**config.mk**
```make
export PLATFORM = asap7
export DESIGN_NAME = int_to_float_encoder
export DESIGN_NICKNAME = d
export VERILOG_FILES = /design/src/rtl/float_pkg.sv /design/src/rtl/float_round_ne.sv /design/src/rtl/int_to_float_encoder.sv
export SDC_FILE = /design/constraint.sdc
export NUM_CORES = 1
export LEC_CHECK = 0
export ABC_AREA = 1
export BUFFER_PORTS_ARGS = -buffer_cell BUFx2_ASAP7_75t_R
export CAP_MARGIN = 20
export CORE_AREA = 1 1 15.8 16
export CORNER = TC
export DETAILED_ROUTE_END_ITERATION = 16
export DIE_AREA = 0 0 16.8 17
export REMOVE_ABC_BUFFERS = 1
export SLEW_MARGIN = 20
export SYNTH_ARGS = -nofsm -noshare
export SYNTH_HDL_FRONTEND = slang
export SYNTH_SLANG_ARGS = --single-unit
export TNS_END_PERCENT = 10
```
**constraint.sdc**
```tcl
# times in ps, capacitances in fF
create_clock -name clock -period 850 [get_ports clock]
set_input_delay 170 -clock clock [delete_from_list [all_inputs] [get_ports clock]]
set_output_delay 170 -clock clock [all_outputs]
set_load 1 [all_outputs]
```
**src/rtl/float_pkg.sv**
```systemverilog
// Shared float definitions: default field widths, exponent bias, encoder states
// and field slice helpers for the default single-precision layout.
package float_pkg;

    localparam int E_SIZE_DEF = 8;
    localparam int C_SIZE_DEF = 23;
    localparam int F_SIZE_DEF = E_SIZE_DEF + C_SIZE_DEF + 1;

    typedef enum logic [1:0] {
        ST_IDLE  = 2'd0,
        ST_NORM  = 2'd1,
        ST_ROUND = 2'd2,
        ST_DONE  = 2'd3
    } state_t;

    function automatic int float_bias(input int e_size);
        return (1 << (e_size - 1)) - 1;
    endfunction

    function automatic logic float_sign(input logic [F_SIZE_DEF-1:0] f);
        return f[F_SIZE_DEF-1];
    endfunction

    function automatic logic [E_SIZE_DEF-1:0] float_exp(input logic [F_SIZE_DEF-1:0] f);
        return f[F_SIZE_DEF-2 -: E_SIZE_DEF];
    endfunction

    function automatic logic [C_SIZE_DEF-1:0] float_mant(input logic [F_SIZE_DEF-1:0] f);
        return f[C_SIZE_DEF-1:0];
    endfunction

endpackage

```
**src/rtl/float_round_ne.sv**
```systemverilog
// Round-to-nearest-even of a normalized magnitude (MSB set) into exponent and
// fraction fields; a fraction carry-out bumps the exponent.
module float_round_ne
    import float_pkg::*;
#(
    parameter int I_SIZE = 32,
    parameter int E_SIZE = E_SIZE_DEF,
    parameter int C_SIZE = C_SIZE_DEF,
    parameter int SW     = $clog2(I_SIZE)
) (
    input  logic [I_SIZE-1:0] mag,
    input  logic [SW-1:0]     shift,
    output logic [E_SIZE-1:0] exponent,
    output logic [C_SIZE-1:0] mant
);

    localparam int LOW     = I_SIZE - 2 - C_SIZE;
    localparam int EXP_TOP = float_bias(E_SIZE) + I_SIZE - 1;
    localparam logic [I_SIZE-1:0] LOW_MASK = (I_SIZE'(1) << LOW) - I_SIZE'(1);

    logic [C_SIZE-1:0] mant_raw;
    logic [C_SIZE:0]   mant_sum;
    logic              guard;
    logic              sticky;
    logic              round_up;
    logic [E_SIZE-1:0] exp_base;

    // Bits below the guard are masked rather than sliced so C_SIZE = I_SIZE-2 still works.
    always_comb begin
        mant_raw = mag[I_SIZE-2 -: C_SIZE];
        guard    = mag[LOW];
        sticky   = |(mag & LOW_MASK);
        round_up = guard & (sticky | mant_raw[0]);
        mant_sum = {1'b0, mant_raw} + (C_SIZE+1)'(round_up);
        exp_base = E_SIZE'(EXP_TOP) - E_SIZE'(shift);
        exponent = exp_base + E_SIZE'(mant_sum[C_SIZE]);
        mant     = mant_sum[C_SIZE-1:0];
    end

endmodule

```
**src/rtl/int_to_float_encoder.sv**
```systemverilog
// Signed integer to IEEE 754 float encoder: iterative one-bit-per-cycle
// normalization followed by a single round-to-nearest-even cycle.
module int_to_float_encoder
    import float_pkg::*;
#(
    parameter int I_SIZE = 32,
    parameter int E_SIZE = E_SIZE_DEF,
    parameter int C_SIZE = C_SIZE_DEF
) (
    input  logic                     clock,
    input  logic                     reset_n,
    input  logic [I_SIZE-1:0]        in_data,
    input  logic                     in_valid,
    output logic                     in_ready,
    output logic [E_SIZE+C_SIZE:0]   out_data,
    output logic                     out_valid,
    input  logic                     out_ready
);

    localparam int SW = $clog2(I_SIZE);

    state_t                  state;
    state_t                  state_next;
    logic                    sign_r;
    logic [I_SIZE-1:0]       mag_r;
    logic [I_SIZE-1:0]       in_mag;
    logic [SW-1:0]           shift_r;
    logic [E_SIZE-1:0]       rnd_exp;
    logic [C_SIZE-1:0]       rnd_mant;
    logic [E_SIZE+C_SIZE:0]  out_data_r;
    logic                    accept;

    // The most negative input negates to itself, which is exactly 2^(I_SIZE-1) as unsigned.
    assign in_mag = in_data[I_SIZE-1] ? (~in_data + I_SIZE'(1)) : in_data;
    assign accept = in_valid && (state == ST_IDLE);

    always_ff @(posedge clock or negedge reset_n) begin
        if (!reset_n) begin
            state <= ST_IDLE;
        end else begin
            state <= state_next;
        end
    end

    always_comb begin
        state_next = state;
        case (state)
            ST_IDLE:  if (in_valid) state_next = (in_mag == '0) ? ST_DONE : ST_NORM;
            ST_NORM:  if (mag_r[I_SIZE-1]) state_next = ST_ROUND;
            ST_ROUND: state_next = ST_DONE;
            ST_DONE:  if (out_ready) state_next = ST_IDLE;
            default:  state_next = ST_IDLE;
        endcase
    end

    always_comb begin
        in_ready  = 1'b0;
        out_valid = 1'b0;
        case (state)
            ST_IDLE: in_ready  = 1'b1;
            ST_DONE: out_valid = 1'b1;
            default: ;
        endcase
    end

    always_ff @(posedge clock or negedge reset_n) begin
        if (!reset_n) begin
            sign_r     <= 1'b0;
            mag_r      <= '0;
            shift_r    <= '0;
            out_data_r <= '0;
        end else begin
            case (state)
                ST_IDLE: begin
                    if (accept) begin
                        sign_r  <= in_data[I_SIZE-1];
                        mag_r   <= in_mag;
                        shift_r <= '0;
                        if (in_mag == '0) out_data_r <= '0;
                    end
                end
                ST_NORM: begin
                    if (!mag_r[I_SIZE-1]) begin
                        mag_r   <= mag_r << 1;
                        shift_r <= shift_r + SW'(1);
                    end
                end
                ST_ROUND: out_data_r <= {sign_r, rnd_exp, rnd_mant};
                default: ;
            endcase
        end
    end

    float_round_ne #(
        .I_SIZE (I_SIZE),
        .E_SIZE (E_SIZE),
        .C_SIZE (C_SIZE),
        .SW     (SW)
    ) u_round (
        .mag      (mag_r),
        .shift    (shift_r),
        .exponent (rnd_exp),
        .mant     (rnd_mant)
    );

    assign out_data = out_data_r;

endmodule

```
==> flow_summary_export.csv, run 1 <==
group,metric,value,unit
run_status,status,"finished, final reports clean",
logic_synthesis,yosys.area.top_type_share,0.3222,
logic_synthesis,ys_seq_area_frac,0.3222,
cells_and_area,seq_area,26.91,µm²
timing,period_needed,589.4,ps
clocking,clk_pin_slew,23,ps
routing,ant_nets,0,
logic_synthesis,synth_area_per_cell,0.1268,µm²
setup_path,required,895,ps
setup_path,worst_path_dominant_cell_family,"buffers and inverters",
logic_synthesis,synth_warnings,1,
cells_and_area,nets,822,
setup_path,crit_path_cell_trace,"BUFx2, INVx8, AOI21x1, NOR2x2, NAND3x2, NOR2x1, XOR2x2, NOR2x1, NAND2x1, NOR2x1, AOI21x1, BUFx3, OAI21x1, NAND2x2",
timing,fmax,1697,MHz
timing,tightest_slew,261.9,ps
cells_and_area,drive_gt1_frac,0.2263,
die,dieHeight,17,µm
routing,firstDrtPassIters,3,
clocking,cts_setup_buffers,0,
timing,slew_viol_final,0,
min_path,timing.hold.worst.class,"reg -> reg",
clocking,cts_buffers,9,
global_routing,grt_max_degree,72,
clocking,cts_tree,"done",
routing,drc_errors,0,
clocking,cts_resized,0,
cells_and_area,antenna_cells,0,
timing,setup_viol,0,
clocking,clkSinkCount,71,
global_routing,grt_pass1_vias,5357,
cells_and_area,multi_input_area,48.96,µm²
clocking,cts_max_level,3,
die,start_util,0.3816,
logic_synthesis,ys_top_cells_by_area,"DFFASRHQNx1 32%, NOR2x1 8.2%, OAI21x1 8.0%",
logic_synthesis,synth_ff_type,"DFFASRHQNx1",
timing,hold_violations,0,
cells_and_area,final_util,0.4306,
die,dieArea,285.6,µm²
power,power,583.0,µW
timing,maxSlewHeadroom,0.1816,
timing,rsz0062_at_grt,"false",
logic_synthesis,yosysTopAreaCell,"DFFASRHQNx1",
global_routing,grt_usage,0.07141,
setup_path,critPathMaxStageDelay,64,ps
global_routing,overflow,0,
placed_design,port_buffers,69,
placed_design,dp_hpwl,1.290,mm
power,vdd_drop_max,1.939,mV
power,p_per_area,6185,nW/µm²
logic_synthesis,async_flop_share,1.000,
setup_path,path_common_cell,"NOR2x1",
placed_design,dp.cells,885,
setup_path,startpoint_type,"input pin",
timing,tns,0,ps
cells_and_area,areaGrowthSynthToFinish,12.86,%
routing,route.final.wire_length,1.623,mm
clocking,clock_latency,64,ps
logic_synthesis,ys_seq_elements,71,
setup_path,cp_slowest_cell,"AOI21x1",
logic_synthesis,synthesis.area,83.53,µm²
cells_and_area,layout_common_cells,"115 x INVx1, 78 x NOR2x1, 71 x DFFASRHQNx1, 71 x TIEHIx1, 70 x BUFx2",
clocking,hold_buffers,0,
setup_path,worstPathArrival,634,ps
routing,route.vias.total,5803,
clocking,clockRootBuffer,"BUFx4",
cells_and_area,final_common_cell,"INVx1",
global_routing,grt_pass1_wl,2.653,mm
cells_and_area,final_cells,901,
routing,drtIter0Drc,190,
timing,post-route-period-util,0.6934,
die,coreArea,218.9,µm²
logic_synthesis,yosysUniqueCellTypes,36,
clocking,cts_buffer_depth,2,
die,io_pins,70,
routing,via_per_inst,6.441,
job,drv_cap,0,
placed_design,gp_congestion,0.5339,
setup_path,cp-end-kind,"register",
power,leakage,0.05675,µW
die,num_rows,55,
routing,wire_per_inst,1.801,µm
setup_path,path_buf_inv,3,
cells_and_area,fill_cells,1193,
setup_path,critPathKind,"in -> reg",
timing,finalClockSkew,4.479,ps
logic_synthesis,synth_cells,659,
die,dieWidth,16.80,µm
setup_path,cp_max_fo,30,
flip-flops by register name, summed over array words and instances (netlist names):
register / count
mag_r: 32
out_data: 31
shift_r: 5
state: 2
sign_r: 1
cells by family after synthesis:
logic type	share of synthesized area
AOI/OAI and AO/OA	0.2070
xor gates and xnor gates	0.03700
buffers and inverters	0.09112
DFF	0.3222
other	0.0005237
and+or+nand+nor	0.3421
area by class of cell:
cell class,instances,area share
tie cells,71,0.03294
repair buffers,72,0.05614
clock inverters,5,0.004176
flip-flops and latches,71,0.2855
clock buffers,11,0.01237
well taps,110,0.03402
multi-input cells,444,0.5193
inverters,117,0.05552
routing by layer:
metal,wire length [µm],vias to the layer above,GRT usage
M7,0,-,0
M6,0,0,0
M5,40,0,0.01672
M4,125,40,0.01815
M3,767,255,0.1377
M2,690,3197,0.1764
M1,-,2311,-
path summary, 6_finish.rpt:
check,to,slack [ps],start,cells past startpoint
setup reg to reg,out_data[11]$_DFFE_PN0P_,408,state[1]$_DFFE_PN0P_,7
setup / recovery,out_data[11]$_DFFE_PN0P_,261,in_data[31],14
hold reg to reg,out_data[14]$_DFFE_PN0P_,65,out_data[14]$_DFFE_PN0P_,3
max in group asynchronous,out_data[6]$_DFFE_PN0P_,635,reset_n,2
hold / removal,out_data[14]$_DFFE_PN0P_,65,out_data[14]$_DFFE_PN0P_,3
min in group asynchronous,out_data[15]$_DFFE_PN0P_,144,reset_n,2
tightest hold or removal path, delay by kind of cell (launching register included):
kind,cells,cell delay (ps)
flip-flops,1,54
AO/OA/AOI/OAI,1,9
buffers and inverters,1,12
AND/OR/NAND/NOR,1,7
cell usage after synthesis (5+ instances only):
cell / number
BUFx2: 16
NAND2x1: 67
NOR3x1: 7
XOR2x2: 11
NOR2x1: 78
OR3x1: 14
AOI21x1: 22
BUFx3: 6
AND2x2: 24
INVx1: 116
AO32x1: 9
AND3x1: 24
OAI21x1: 57
AO221x1: 23
OA21x2: 6
XNOR2x2: 5
AO21x1: 26
NAND3x1: 15
NOR2x2: 5
DFFASRHQNx1: 71
NAND2x2: 31
power breakdown:
part,total (µW),switching [µW],internal (µW)
logic,326,195,131
clock network,63.5,36.9,26.6
registers,193,29.2,164
per-stage QoR:
stage | hold WS, ps | area, µm² | worst slack (ps)
global placement | 66.30 | 92.71 | 199.4
global route | 67.37 | 94.27 | 240.1
CTS | 65.66 | 94.27 | 264.3
floorplan | 67.60 | 84.20 | 263.2
detailed placement | 66.50 | 92.71 | 192.8
finish | 64.94 | 94.27 | 260.6
Note: power is estimated with default switching activity, not from simulation.
==> run 2, diff against run 1 <==
- clock period: 850 -> 495 ps (I/O delays scaled with it)
==> flow_summary_export.csv, run 2 (synthesis results as in run 1) <==
group,metric,value,unit
cells_and_area,largest_reg_flops,32,
setup_path,critPathKind,"reg -> reg",
placed_design,dp.cells,894,
global_routing,grt_max_degree,72,
power,swShare,0.4354,
global_routing,grt_pass1_vias,5348,
power,p_clk_frac,0.122,
timing,hold_violations,0,
clocking,cts_buffer_depth,2,
cells_and_area,layout_common_cells,"115 x INVx1, 78 x NOR2x1, 72 x BUFx2",
timing,finalClockSkew,4.790,ps
die,num_rows,55,
timing,fmax,2372,MHz
setup_path,regToRegSetupSlack,73,ps
clocking,cts_buffers,9,
global_routing,grt_pass1_wl,2.645,mm
timing,maxSlewHeadroom,0.5181,
setup_path,regToRegEndpoint,"out_data[27]$_DFFE_PN0P_",
routing,route.final.wire_length,1.627,mm
cells_and_area,nets,833,
die,start_util,0.3816,
setup_path,cp-end-kind,"register",
timing,fin_hold_ws,39.09,ps
clocking,cts_setup_buffers,0,
routing,wire_per_inst,1.784,µm
timing,post-route-period-util,0.8518,
power,vdd_drop_max,2.836,mV
timing,tightest_slew,154.2,ps
run_status,status,"finished, final reports clean",
power,power,1031,µW
setup_path,r2r-start,"mag_r[7]$_DFFE_PN0P_",
die,dieWidth,16.80,µm
routing,via_per_inst,6.379,
die,coreArea,218.9,µm²
global_routing,grt_usage,0.07173,
die,dieArea,285.6,µm²
cells_and_area,final_cells,912,
timing,tns,0,ps
clocking,cts_max_level,3,
power,pwr-share-seq,0.317,
clocking,clk_pin_slew,23,ps
setup_path,required,542,ps
routing,ant_nets,0,
global_routing,overflow,0,
job,drv_cap,0,
power,p_switching,448.8,µW
cells_and_area,regMostFlops,"mag_r",
timing,slew_viol_final,0,
routing,drc_errors,0,
power,pwr-share-comb,0.561,
cells_and_area,final_common_cell,"INVx1",
setup_path,cp_max_fo,7,
timing,rsz0062_at_grt,"false",
setup_path,startpoint_type,"register",
placed_design,dp_hpwl,1.303,mm
routing,firstDrtPassIters,4,
timing,setup_viol,0,
cells_and_area,areaGrowthSynthToFinish,15.05,%
die,dieHeight,17,µm
power,p_per_area,10730,nW/µm²
cells_and_area,drive_gt1_frac,0.2369,
clocking,cts_tree,"done",
setup_path,rr_worst_depth,14,
timing,period_needed,421.6,ps
setup_path,worstPathArrival,468,ps
clocking,clock_latency,64,ps
cells_and_area,final_util,0.4390,
clocking,cts_resized,0,
min_path,timing.hold.worst.class,"in -> async",
routing,route.vias.total,5818,
power,p_int,581.8,µW
placed_design,port_buffers,69,
clocking,hold_buffers,0,
routing,drtIter0Drc,125,
power,leakage,0.05959,µW
die,io_pins,70,
cells_and_area,antenna_cells,0,
placed_design,gp_congestion,0.5369,
clocking,clockRootBuffer,"BUFx4",
clocking,clkSinkCount,71,
-- run 2: cell count changes in the layout (fill, tap and decap cells not counted) --
cell,before,now
BUFx8,1,0
INVx3,3,0
INVx4,2,1
BUFx10,0,3
BUFx3,3,10
BUFx6f,0,2
BUFx2,70,72
BUFx16f,0,2
-- run 2: per-stage QoR --
step | worst slack (ps) | area, µm²
after floorplan | -20.76 | 84.20
after global placement | 19.34 | 93.62
after detailed placement | 13.36 | 93.62
after CTS | 71.20 | 95.46
after global routing | 54.23 | 96.10
final | 73.35 | 96.10
-- run 2: final cells by class --
class / instances / area, µm²
tie cells: 71 / 3.106
clock buffers: 15 / 1.750
fillers: 1209 / 122.8
well taps: 110 / 3.208
inverters: 117 / 5.234
clock inverters: 1 / 0.08748
flip-flops and latches: 71 / 26.91
repair buffers: 83 / 6.838
multi-input cells: 444 / 48.96
-- run 2: worst max path at each step --
stage,start,end
floorplan,in_data[31],out_data[0]$_DFFE_PN0P_
global route,mag_r[7]$_DFFE_PN0P_,out_data[27]$_DFFE_PN0P_
detailed placement,in_data[0],out_data[5]$_DFFE_PN0P_
CTS,mag_r[7]$_DFFE_PN0P_,out_data[27]$_DFFE_PN0P_
global placement,in_data[0],out_data[11]$_DFFE_PN0P_
finish,mag_r[7]$_DFFE_PN0P_,out_data[27]$_DFFE_PN0P_
-- run 2: per-layer routing --
layer | global-route usage | wire, µm
M7 | 0 | 0
M6 | 0 | 0
M5 | 0.02062 | 53
M4 | 0.01622 | 119
M3 | 0.1397 | 771
M2 | 0.1740 | 684
-- run 2: power groups by stage --
stage	clock network, µW	registers [µW]	logic, µW
2_1_floorplan	0	331	455
3_3_place_gp	0	332	580
3_5_place_dp	0	333	584
4_1_cts	127	328	584
5_1_grt	132	332	614
6_report	125	327	578
-- run 2: critical path: stages (launching register included) --
cell,delay [ps]
DFFASRHQNx1,68
NOR2x1,25
AND2x2,30
NAND2x1,18
NOR2x1,22
NAND2x1,23
NOR2x1,24
NAND2x1,26
INVx1,18
AND2x4,29
NAND2x2,25
NAND2x1,22
NOR3x1,27
NOR2x1,26
NAND2x2,16
==> run 3, diff against run 2 <==
- CORE_AREA: 1 1 15.8 16 -> 1 1 13.5 18.7
- DIE_AREA: 0 0 16.8 17 -> 0 0 14.5 19.7
==> flow_summary_export.csv, run 3 (synthesis results as in run 1) <==
group,metric,value,unit
timing,finalClockSkew,4.183,ps
routing,via_per_inst,6.085,
setup_path,cp-end-kind,"register",
global_routing,overflow,0,
placed_design,port_buffers,69,
die,dieWidth,14.50,µm
power,p_per_area,10700,nW/µm²
setup_path,startpoint_type,"register",
setup_path,r2r-start,"mag_r[8]$_DFFE_PN0P_",
cells_and_area,regMostFlops,"mag_r",
global_routing,grt_pass1_vias,5422,
routing,ant_nets,0,
timing,tightest_slew,209.8,ps
routing,wire_per_inst,1.731,µm
power,leakage,0.05880,µW
clocking,cts_buffer_depth,2,
setup_path,rr_worst_depth,14,
setup_path,critPathMaxStageDelay,69,ps
cells_and_area,drive_gt1_frac,0.2360,
placed_design,gp_congestion,0.5448,
die,num_rows,65,
cells_and_area,fill_cells,1275,
cells_and_area,layout_common_cells,"115 x INVx1, 78 x NOR2x1, 71 x DFFASRHQNx1, 71 x TIEHIx1, 70 x BUFx2",
cells_and_area,areaGrowthSynthToFinish,15.17,%
clocking,cts_buffers,9,
timing,slew_viol_final,0,
die,coreArea,218.9,µm²
clocking,clockRootBuffer,"BUFx4",
setup_path,regToRegSetupSlack,79,ps
timing,setup_viol,0,
clocking,clkSinkCount,71,
setup_path,cp_max_fo,7,
timing,rsz0062_at_grt,"false",
setup_path,cp-startpoint,"mag_r[8]$_DFFE_PN0P_",
clocking,cts_tree,"done",
cells_and_area,antenna_cells,0,
setup_path,cp_slowest_cell,"DFFASRHQNx1",
die,io_pins,70,
routing,route.final.wire_length,1.612,mm
setup_path,critPathCapture,"out_data[27]$_DFFE_PN0P_",
setup_path,critPathKind,"reg -> reg",
setup_path,worstPathArrival,464,ps
setup_path,crit_path_cell_trace,"NOR2x1, AND2x2, NAND2x1, NOR2x1, NAND2x1, NOR2x1, NAND2x1, INVx1, AND2x4, NAND2x2, NAND2x1, NOR3x1, NOR2x1, NAND2x2",
cells_and_area,nets,832,
clocking,clk_pin_slew,23,ps
global_routing,grt_max_degree,45,
job,drv_cap,0,
clocking,cts_max_level,3,
clocking,cts_setup_buffers,0,
routing,drc_errors,0,
timing,maxSlewHeadroom,0.3444,
setup_path,required,543,ps
power,power,1030,µW
power,vdd_drop_max,2.829,mV
cells_and_area,largest_reg_flops,32,
timing,period_needed,416.2,ps
timing,tns,0,ps
timing,post-route-period-util,0.8409,
cells_and_area,final_common_cell,"INVx1",
timing,hold_violations,0,
global_routing,grt_pass1_wl,2.655,mm
setup_path,regToRegEndpoint,"out_data[27]$_DFFE_PN0P_",
routing,route.vias.total,5665,
routing,firstDrtPassIters,3,
placed_design,dp_hpwl,1.338,mm
min_path,timing.hold.worst.class,"in -> reg",
min_path,whs_path_depth,2,
clocking,clock_latency,65,ps
clocking,cts_resized,0,
clocking,hold_buffers,0,
routing,drtIter0Drc,106,
die,start_util,0.3816,
die,dieHeight,19.70,µm
run_status,status,"finished, final reports clean",
timing,fmax,2402,MHz
global_routing,grt_usage,0.07259,
die,dieArea,285.7,µm²
==> run 3: worst min path at each step <==
stage / from / endpoint / slack [ps]
6_report: in_valid / mag_r[0]$_DFFE_PN0P_ / 62
5_1_grt: in_valid / mag_r[0]$_DFFE_PN0P_ / 55
4_1_cts: in_valid / mag_r[0]$_DFFE_PN0P_ / 59
3_5_place_dp: out_data[10]$_DFFE_PN0P_ / out_data[10]$_DFFE_PN0P_ / 67
3_3_place_gp: out_data[10]$_DFFE_PN0P_ / out_data[10]$_DFFE_PN0P_ / 66
2_1_floorplan: shift_r[1]$_DFFE_PN0P_ / shift_r[1]$_DFFE_PN0P_ / 68
==> run 3: layout make-up <==
class / instances / area, µm² / share of cell area
tie cells: 71 / 3.106 / 0.03228
multi-input cells: 444 / 48.96 / 0.5089
repair buffers: 82 / 6.342 / 0.06593
flip-flops and latches: 71 / 26.91 / 0.2798
clock inverters: 3 / 0.2770 / 0.002880
inverters: 117 / 5.234 / 0.05441
well taps: 130 / 3.791 / 0.03941
clock buffers: 13 / 1.575 / 0.01637
==> run 3: metal layers <==
metal	up-vias	track usage	routed length (µm)
M7	-	0	0
M6	0	0	0
M5	0	0.02349	54
M4	41	0.01499	77
M3	178	0.1617	883
M2	3116	0.1500	596
M1	2330	-	-
==> run 3: where the power goes <==
| group | leakage [µW] | internal (µW) | switching [µW] |
|---|---|---|---|
| sequential | 0.0121 | 282 | 44.9 |
| combinational | 0.0444 | 235 | 343 |
| clock | 0.00233 | 61.3 | 63.1 |
==> run 3: critical path: cells and delay by family, from the launching register on <==
family	cells	cell delay (ps)
buffers and inverters	1	17
DFF	1	69
and+or+nand+nor	13	308
==> run 3: per-stage QoR <==
stage | cell area, µm² | setup slack (ps) | instances | util | hold slack [ps]
after floorplan | 84.20 | -20.76 | 703 | - | 67.60
after global placement | 94.35 | 23.61 | 915 | 0.4310 | 65.91
after CTS | 96.20 | 77.12 | 931 | 0.4394 | 59.09
after global routing | 96.20 | 56.03 | 931 | 0.4394 | 55.43
final | 96.20 | 78.76 | 931 | 0.4394 | 61.90
after detailed placement | 94.35 | 19.45 | 915 | 0.4310 | 66.68
